===== src/rtl/hazard_pkg.sv =====
// Shared encodings for the ID/EX hazard controller: FSM states, the
// zero-register index and the priority arbiter for the hazard events.
package hazard_pkg;

   localparam int DEF_CNT_W = 16;
   localparam logic [4:0] REG_ZERO = 5'd0;

   typedef enum logic [1:0] {
      ST_RUN    = 2'd0,
      ST_BUBBLE = 2'd1,
      ST_FLUSH  = 2'd2,
      ST_FREEZE = 2'd3
   } state_t;

   // The winning event of a cycle doubles as the next FSM state.
   function automatic state_t win_event(input logic busy, input logic br, input logic lu);
      state_t ev;
      if (busy) begin
         ev = ST_FREEZE;
      end else if (br) begin
         ev = ST_FLUSH;
      end else if (lu) begin
         ev = ST_BUBBLE;
      end else begin
         ev = ST_RUN;
      end
      return ev;
   endfunction

endpackage


===== src/rtl/sat_counter.sv =====
// Saturating event counter: counts enabled cycles and sticks at all-ones.
module sat_counter #(
   parameter int W = 16
) (
   input  logic         clk,
   input  logic         rst_n,
   input  logic         i_en,
   output logic [W-1:0] o_cnt
);

   logic [W-1:0] r_cnt;

   // Count enabled cycles; async clear, never wrap past all-ones.
   always_ff @(posedge clk or negedge rst_n) begin
      if (!rst_n) begin
         r_cnt <= {W{1'b0}};
      end else if (i_en && (r_cnt != {W{1'b1}})) begin
         r_cnt <= r_cnt + {{(W-1){1'b0}}, 1'b1};
      end else begin
         r_cnt <= r_cnt;
      end
   end

   assign o_cnt = r_cnt;

endmodule


===== src/rtl/id_ex_hazard_ctrl.sv =====
// Load-use / taken-branch / memory-freeze controller driving the PC, IF/ID
// and ID/EX enables and flushes, with saturating debug counters.
module id_ex_hazard_ctrl
   import hazard_pkg::*;
#(
   parameter int CNT_W = DEF_CNT_W,
   parameter int REG_W = 5
) (
   input  logic             clk,
   input  logic             rst_n,
   input  logic [REG_W-1:0] ID_rs,
   input  logic [REG_W-1:0] ID_rt,
   input  logic             ID_uses_rt,
   input  logic             EX_MemRead,
   input  logic [REG_W-1:0] EX_rt,
   input  logic             MEM_Branch,
   input  logic             MEM_Zero,
   input  logic             mem_busy,
   output logic             pc_write,
   output logic             IF_ID_write,
   output logic             IF_ID_flush,
   output logic             ID_EX_flush,
   output logic             EX_MEM_flush,
   output logic             freeze,
   output logic [1:0]       state,
   output logic [CNT_W-1:0] stall_cnt,
   output logic [CNT_W-1:0] flush_cnt,
   output logic [CNT_W-1:0] freeze_cnt
);

   logic   w_lu_hz;
   logic   w_br_tk;
   state_t w_win;
   state_t r_state;

   assign w_lu_hz = EX_MemRead && (EX_rt != REG_W'(REG_ZERO)) &&
                    ((EX_rt == ID_rs) || (ID_uses_rt && (EX_rt == ID_rt)));
   assign w_br_tk = MEM_Branch && MEM_Zero;
   assign w_win   = win_event(mem_busy, w_br_tk, w_lu_hz);

   // Zero-latency control decode of the winning event.
   always_comb begin
      pc_write     = 1'b1;
      IF_ID_write  = 1'b1;
      IF_ID_flush  = 1'b0;
      ID_EX_flush  = 1'b0;
      EX_MEM_flush = 1'b0;
      freeze       = 1'b0;
      case (w_win)
         ST_FREEZE: begin
            freeze      = 1'b1;
            pc_write    = 1'b0;
            IF_ID_write = 1'b0;
         end
         ST_FLUSH: begin
            IF_ID_flush  = 1'b1;
            ID_EX_flush  = 1'b1;
            EX_MEM_flush = 1'b1;
         end
         ST_BUBBLE: begin
            pc_write    = 1'b0;
            IF_ID_write = 1'b0;
            ID_EX_flush = 1'b1;
         end
         ST_RUN: begin
            pc_write = 1'b1;
         end
         default: begin
            pc_write = 1'b1;
         end
      endcase
   end

   // FSM: the next state is simply the event that won this cycle.
   always_ff @(posedge clk or negedge rst_n) begin
      if (!rst_n) begin
         r_state <= ST_RUN;
      end else begin
         r_state <= w_win;
      end
   end

   assign state = r_state;

   sat_counter #(.W(CNT_W)) u_stall_cnt (
      .clk   (clk),
      .rst_n (rst_n),
      .i_en  (w_win == ST_BUBBLE),
      .o_cnt (stall_cnt)
   );

   sat_counter #(.W(CNT_W)) u_flush_cnt (
      .clk   (clk),
      .rst_n (rst_n),
      .i_en  (w_win == ST_FLUSH),
      .o_cnt (flush_cnt)
   );

   sat_counter #(.W(CNT_W)) u_freeze_cnt (
      .clk   (clk),
      .rst_n (rst_n),
      .i_en  (w_win == ST_FREEZE),
      .o_cnt (freeze_cnt)
   );

endmodule

===== config.mk =====
export PLATFORM = ihp-sg13g2
export DESIGN_NAME = id_ex_hazard_ctrl
export DESIGN_NICKNAME = d
export VERILOG_FILES = /design/src/rtl/hazard_pkg.sv /design/src/rtl/sat_counter.sv /design/src/rtl/id_ex_hazard_ctrl.sv
export SDC_FILE = /design/constraint.sdc
export NUM_CORES = 1
export LEC_CHECK = 0
export BUFFER_PORTS_ARGS = -buffer_cell sg13g2_buf_2
export CAP_MARGIN = 20
export CORE_UTILIZATION = 34
export DETAILED_ROUTE_END_ITERATION = 10
export GPL_ROUTABILITY_DRIVEN = 0
export HOLD_SLACK_MARGIN = 0.03
export PLACE_DENSITY = 0.65
export SLEW_MARGIN = 20
export SYNTH_ARGS = -nofsm -noshare
export SYNTH_HDL_FRONTEND = slang
export SYNTH_SLANG_ARGS = --single-unit

===== constraint.sdc =====
create_clock -name clk -period 1.91 [get_ports clk]
set_clock_uncertainty 0.2 [all_clocks]
set_input_delay 0.2865 -clock clk [delete_from_list [all_inputs] [get_ports clk]]
set_output_delay 0.2865 -clock clk [all_outputs]
set_load 0.02 [all_outputs]

Word-level counts from Yosys, hierarchy flattened
Cells that the tools add are included.
{ "word_totals": {"word_cells": 33, "register_bits": 50, "input_bits": 22, "output_inout_bits": 56} }
{ "op_classes": {"add_sub_neg": 3, "mux": 7, "n_reduce_logical": 11, "eq_ne": 8} }
{ "op_table": {"columns": ["cell", "count"], "rows": [
  ["16-bit by 1-bit adder with 16-bit output (second input constant)", 3],
  ["16-bit != test (second input constant)", 3],
  ["5-bit == test", 2],
  ["1-bit logical AND", 7],
  ["1-bit 2-to-1 mux", 5],
  ["5-bit nonzero test", 1],
  ["2-bit == test (second input constant)", 2],
  ["2-bit 2-to-1 mux", 2],
  ["2-bit OR reduction", 2],
  ["2-bit by 1-bit == test with 1-bit output (second input constant)", 1],
  ["1-bit logical OR", 1]
]} }

Longest topological paths before layout
{ "depth": {"depth_word": 10, "ltp_mapped": 7, "depth_no_buf": 5} }

Hierarchy
Synthesis repeated with hierarchy kept, for this count alone.
{ "hier_totals": {"cells_unflattened": 235, "hier_area_um2": 4378.0} }
{ "modules_own_cells": {"columns": ["module", "cells_each", "instances", "area_per_inst_um2", "seq_area_each_um2"], "rows": [
  ["sat_counter", 68, 3, 1320.8, 783.8],
  ["id_ex_hazard_ctrl", 31, 1, 415.5, 98.0]
]} }

Least setup slack after synthesis
Ideal clock, no wire load.
{ "synth_path": {"path_kind": "input port to output port", "from": "input EX_rt[0]", "to": "output pc_write", "arrival_ns": 1.117, "stages": 7, "required_ns": 1.424, "setup_slack_ns": 0.306, "n_path_buf": 2, "path_cell_list": "xor2_1 nor4_1 a22oi_1 buf_4 nor3_1 nor2_1 buf_1"} }
{ "synth_between": {"elab_chain_len": 10, "word_cells_on_any_way": 14, "cone_classes": "eq/ne: 4; mux: 4; reduce/logical: 6"} }
{ "synth_lines": {"columns": ["element", "line", "rtl"], "rows": [
  ["start, declared", "id_ex_hazard_ctrl.sv:15", "input logic [REG_W-1:0] EX_rt,"],
  ["5-bit == test", "id_ex_hazard_ctrl.sv:37", "((EX_rt == ID_rs) || (ID_uses_rt && (EX_rt == ID_rt)));"],
  ["1-bit logical AND", "id_ex_hazard_ctrl.sv:37", null],
  ["1-bit logical OR", "id_ex_hazard_ctrl.sv:37", null],
  ["1-bit logical AND (*)", "id_ex_hazard_ctrl.sv:36", "assign w_lu_hz = EX_MemRead && (EX_rt != REG_W'(REG_ZERO)) &&"],
  ["1-bit 2-to-1 mux (*)", "hazard_pkg.sv:22", "end else if (lu) begin"],
  ["2-bit 2-to-1 mux (*)", "hazard_pkg.sv:20", "end else if (br) begin"],
  ["2-bit 2-to-1 mux (*)", "hazard_pkg.sv:18", "if (busy) begin"],
  ["2-bit by 1-bit == test with 1-bit output / 2-bit == test (equally long branches)", null, null],
  ["2-bit OR reduction (no line) (*)", null, null],
  ["1-bit 2-to-1 mux (*)", null, null],
  ["end, declared", "id_ex_hazard_ctrl.sv:19", "output logic pc_write,"]
]} }
Mark *: on every way between the ends. The rest lies on a longest branch, timed or not.

Worst setup path after layout
{ "layout_path": {"from": "input EX_rt[0]", "to": "output ID_EX_flush"} }
{ "layout_between": {"elab_chain_len": 10, "word_cells_on_any_way": 14, "cone_classes": "eq/ne: 4; mux: 4; reduce/logical: 6"} }
{ "layout_lines": {"columns": ["element", "line", "rtl"], "rows": [
  ["5-bit == test", "id_ex_hazard_ctrl.sv:37", null],
  ["1-bit logical AND", "id_ex_hazard_ctrl.sv:37", null],
  ["1-bit logical OR", "id_ex_hazard_ctrl.sv:37", null],
  ["1-bit logical AND (*)", "id_ex_hazard_ctrl.sv:36", null],
  ["1-bit 2-to-1 mux (*)", "hazard_pkg.sv:22", null],
  ["2-bit 2-to-1 mux (*)", "hazard_pkg.sv:20", null],
  ["2-bit 2-to-1 mux (*)", "hazard_pkg.sv:18", null],
  ["2-bit by 1-bit == test with 1-bit output / 2-bit == test (equally long branches)", "id_ex_hazard_ctrl.sv:49", "case (w_win)"],
  ["2-bit OR reduction (no line) (*)", null, null],
  ["1-bit 2-to-1 mux (*)", "id_ex_hazard_ctrl.sv:49", null],
  ["end, declared", "id_ex_hazard_ctrl.sv:22", "output logic ID_EX_flush,"]
]} }
Marks and branches as above.

==> summary by stage <==
Run status
The run finished with clean final reports.

GRT
The all-layer global routing usage is 5.35%. The initial antenna violation count is 0. The global route total overflow is 0.

The global-route wire length before repair is 13300 um. Global routing consumed, on the Metal3 layer, 8.32% of the routing resources. The global routing Metal4 resource utilization is 0%.

The Metal2 routing resource usage after global routing is 13.7%. Entering global routing, the biggest net connects 9 pins. The layer flagged by global routing as most heavily used is Metal2. The via count of the first global-routing pass is 2040.

Layout
The final layout contains 358 nets. The post-route netlist has 28.2% of its cells at a drive strength greater than 1. Summing all non-filler instances in the final layout gives an area of 0.00543 mm^2.

The commonest non-fill, non-tap cell in the layout is buf_2. 0 antenna diodes ended up in the layout. Compared with the post-synthesis result, the final layout area differs by 19.5%.

In the layout the commonest cells are buf_2 (77), dfrbpq_1 (50), nand2_1 (22). The flip-flop and latch area is 0.00245 mm^2. The number of filler cells placed in the layout is 826. The multi-input combinational cells in the finished layout cover a total of 0.00193 mm^2.

Timing
The share of the clock period used by the worst path after layout is 87.7%. The max-fanout violation count is 0. The final count of negative-setup-slack endpoints is 0. The total negative slack for setup checks is 0 ps. The number of max-slew violations in the final report was 0.

Setup repair after global routing left no endpoint under its margin. Measured against its own limit, the worst slew margin works out to 88.8%. The worst path in the final design needs a cycle of 1680 ps, including I/O delays and setup. The final hold violation count is 0. The hold slack is 66.8 ps. The timing-limited maximum frequency is 0.597 GHz.

The slew at the pin closest to its max-slew limit is 281 ps.

Drt
The routed design uses 41 um of Metal4 wire. For this block, wires on Metal2 add up to 4940 um. The detailed router finished its first iteration with 118 violations. The detail route stage leaves a number of antenna-violating nets equal to 0. Using the TritonRoute via totals, the vias-per-cell ratio works out to 5.62. The first detailed-routing pass took 4 iterations. Summed over all layers, the routed wires come to 8640 um. The sum of Metal3 wire segment lengths after detailed routing is 3660 um. The per-cell routed wire length is 25.4 um. In the routed design, unresolved DRC markers number 0.

The total number of vias is 1911.

Job
The reported max-cap violation count is 0.

CTS
Once the clock tree was built, the resizer swapped 0 gates to a different size. In this run, post-CTS hold repair placed 0 buffers. The post-CTS setup-driven buffer insertion count is 0. TritonCTS built the clock tree. The tree is rooted in a buf_4.

The buffer depth of the longest clock path is 2. TritonCTS created 9 clock buffers. The clock reaches the later pin of the worst-skew pair after 240 ps. Counting every sink on the clock net gives 50. The H-tree was split into 3 levels.

After clock tree synthesis, the clock-pin slew on the worst setup and hold paths is 50 ps.

Setup path
Among all stages on the critical path, the largest delay is contributed by nor3_1. Of all nets on the critical path, the largest fanout is 3. The delay contributed by the slowest stage of the critical path is 200 ps. The kind of capture point of the worst setup path is an output port. The most common cell type on the critical path is buf_2.

The launching element type of the critical path is an input pin. The signal on the critical path passes through buf_2 > xor2_1 > nor4_1 > a22oi_1 > nor3_1 > nand2b_1 > buf_2. The buffer and inverter count on the worst path is 2.

The arrival time at the worst endpoint is 1190 ps. The kind of cell with the highest combined delay along the critical path is simple AND/OR/NAND/NOR gates. The worst setup path is of the input pin to output port kind. The data required time at the worst endpoint is 1420 ps.

In this run the register-to-register setup slack is 380 ps.

Yosys
The biggest area contributor in the post-synthesis netlist is dfrbpq_1. The top-area cell type share of the netlist area is 53.9%. The net count after synthesis is 261. The cell count after synthesis came out at 239. Among all flip-flop cells after synthesis, the most frequent one is dfrbpq_1. The number of register bits inferred by synthesis is 50. The post-synthesis sequential area ratio is 53.9%. The summed instance area of the synthesized netlist is 0.00454 mm^2. Each instance of the synthesized netlist takes up on average 19.0 um^2. For this run, the number of Yosys warnings is 1.

In this run, distinct cell masters in the synthesized netlist total 34. Ranked by total cell area, the synthesized netlist is headed by dfrbpq_1 (54%), xnor2_1 (6.7%), xor2_1 (6.7%).

Pwr
The peak ir drop on the vdd network is 0.00659 V. In this run the power density over the cells is 469 mW/mm^2. The static leakage power is 498 nW.

Floorplan
Measured along the y axis, the die boundary spans 151 um. The initial core utilization is 34.8%. The initialized floorplan defines 30 standard-cell rows.

The number of top-level pins is 78. The placeable core region is 0.0131 mm^2. The floorplan die width is 151 um. The overall die area is 0.0227 mm^2. The flow inserted 0 tap cells.

Placement
Detailed placement ended at an HPWL of 6940 um. The count of buffers inserted at the top-level ports is 77. The cell area after placement is 0.00526 mm^2.

Hold path
The min-delay analysis places its worst path in the category input pin to asynchronous set/reset pin.
## final cells by class
class | instances | area share, %
timing repair buffer | 93 | 15.0
sequential | 50 | 45.1
inverter | 12 | 1.20
multi-input combinational | 170 | 35.6
clock buffer | 9 | 2.41
clock inverter | 6 | 0.602
## layer usage
layer | share of wire (%) | up-vias
Metal3 | 42 | 14
Metal4 | 0.47 | 0
Metal5 | 0 | -
Metal2 | 57 | 833
Metal1 | - | 1064
## worst paths after layout
kind	from	to	depth (start not counted)
worst max-delay path	EX_rt[0]	ID_EX_flush	7
worst min-delay path	rst_n	u_freeze_cnt.o_cnt[7]	1
worst max register to register	u_stall_cnt.o_cnt[1]	u_stall_cnt.o_cnt[14]	5
worst min register to register	u_flush_cnt.o_cnt[10]	u_flush_cnt.o_cnt[10]	1
max in group asynchronous	rst_n	u_stall_cnt.o_cnt[13]	3
min in group clk	mem_busy	state[1]	3
## report_power, final
part	internal [mW]	switching, mW	total [mW]
Sequential	1.60	0.112	1.72
Combinational	0.185	0.228	0.413
Clock	0.183	0.235	0.419
Total	1.97	0.575	2.55
## worst reg2reg max path, stage by stage, from the launching register on
cell and delay (ps):
dfrbpq_1 250, nand3_1 220, or2_1 220, or4_1 250
nor3_2 110, mux2_1 180
## flip-flops by register name, summed over array words and instances, names as in the netlist
| signal | count |
|---|---|
| u_freeze_cnt.o_cnt | 16 |
| u_flush_cnt.o_cnt | 16 |
| u_stall_cnt.o_cnt | 16 |
| state | 2 |
## cell usage after synthesis (3+ instances only)
master	count
a21oi_1	4
nand4_1	12
mux2_1	9
dfrbpq_1	50
nor4_1	10
nand2_1	22
nor3_2	4
xor2_1	21
inv_1	12
and2_1	4
o21ai_1	4
nand2b_1	4
nor3_1	7
xnor2_1	21
nor2_1	9
a21o_1	3
buf_1	3
nand3_1	17
## cell families after synthesis
group	Yosys count	synth area share [%]
muxes	9	3.60
xor gates and xnor gates	42	13.4
AOI/OAI and AO/OA	12	2.68
DFF	50	53.9
and+or+nand+nor	107	22.9
buffers and inverters	19	3.48
## stage by stage
step | instances | total power, mW | setup slack [ps] | utilization [%]
global route | 340 | 2.66 | 142 | 41.5
global placement | 325 | 2.14 | 246 | 40.3
floorplan | 239 | 1.96 | 306 | -
detailed placement | 325 | 2.16 | 222 | 40.3
CTS | 340 | 2.57 | 232 | 41.5
finish | 340 | 2.55 | 235 | 41.5
(Power assumes the default switching activity.)
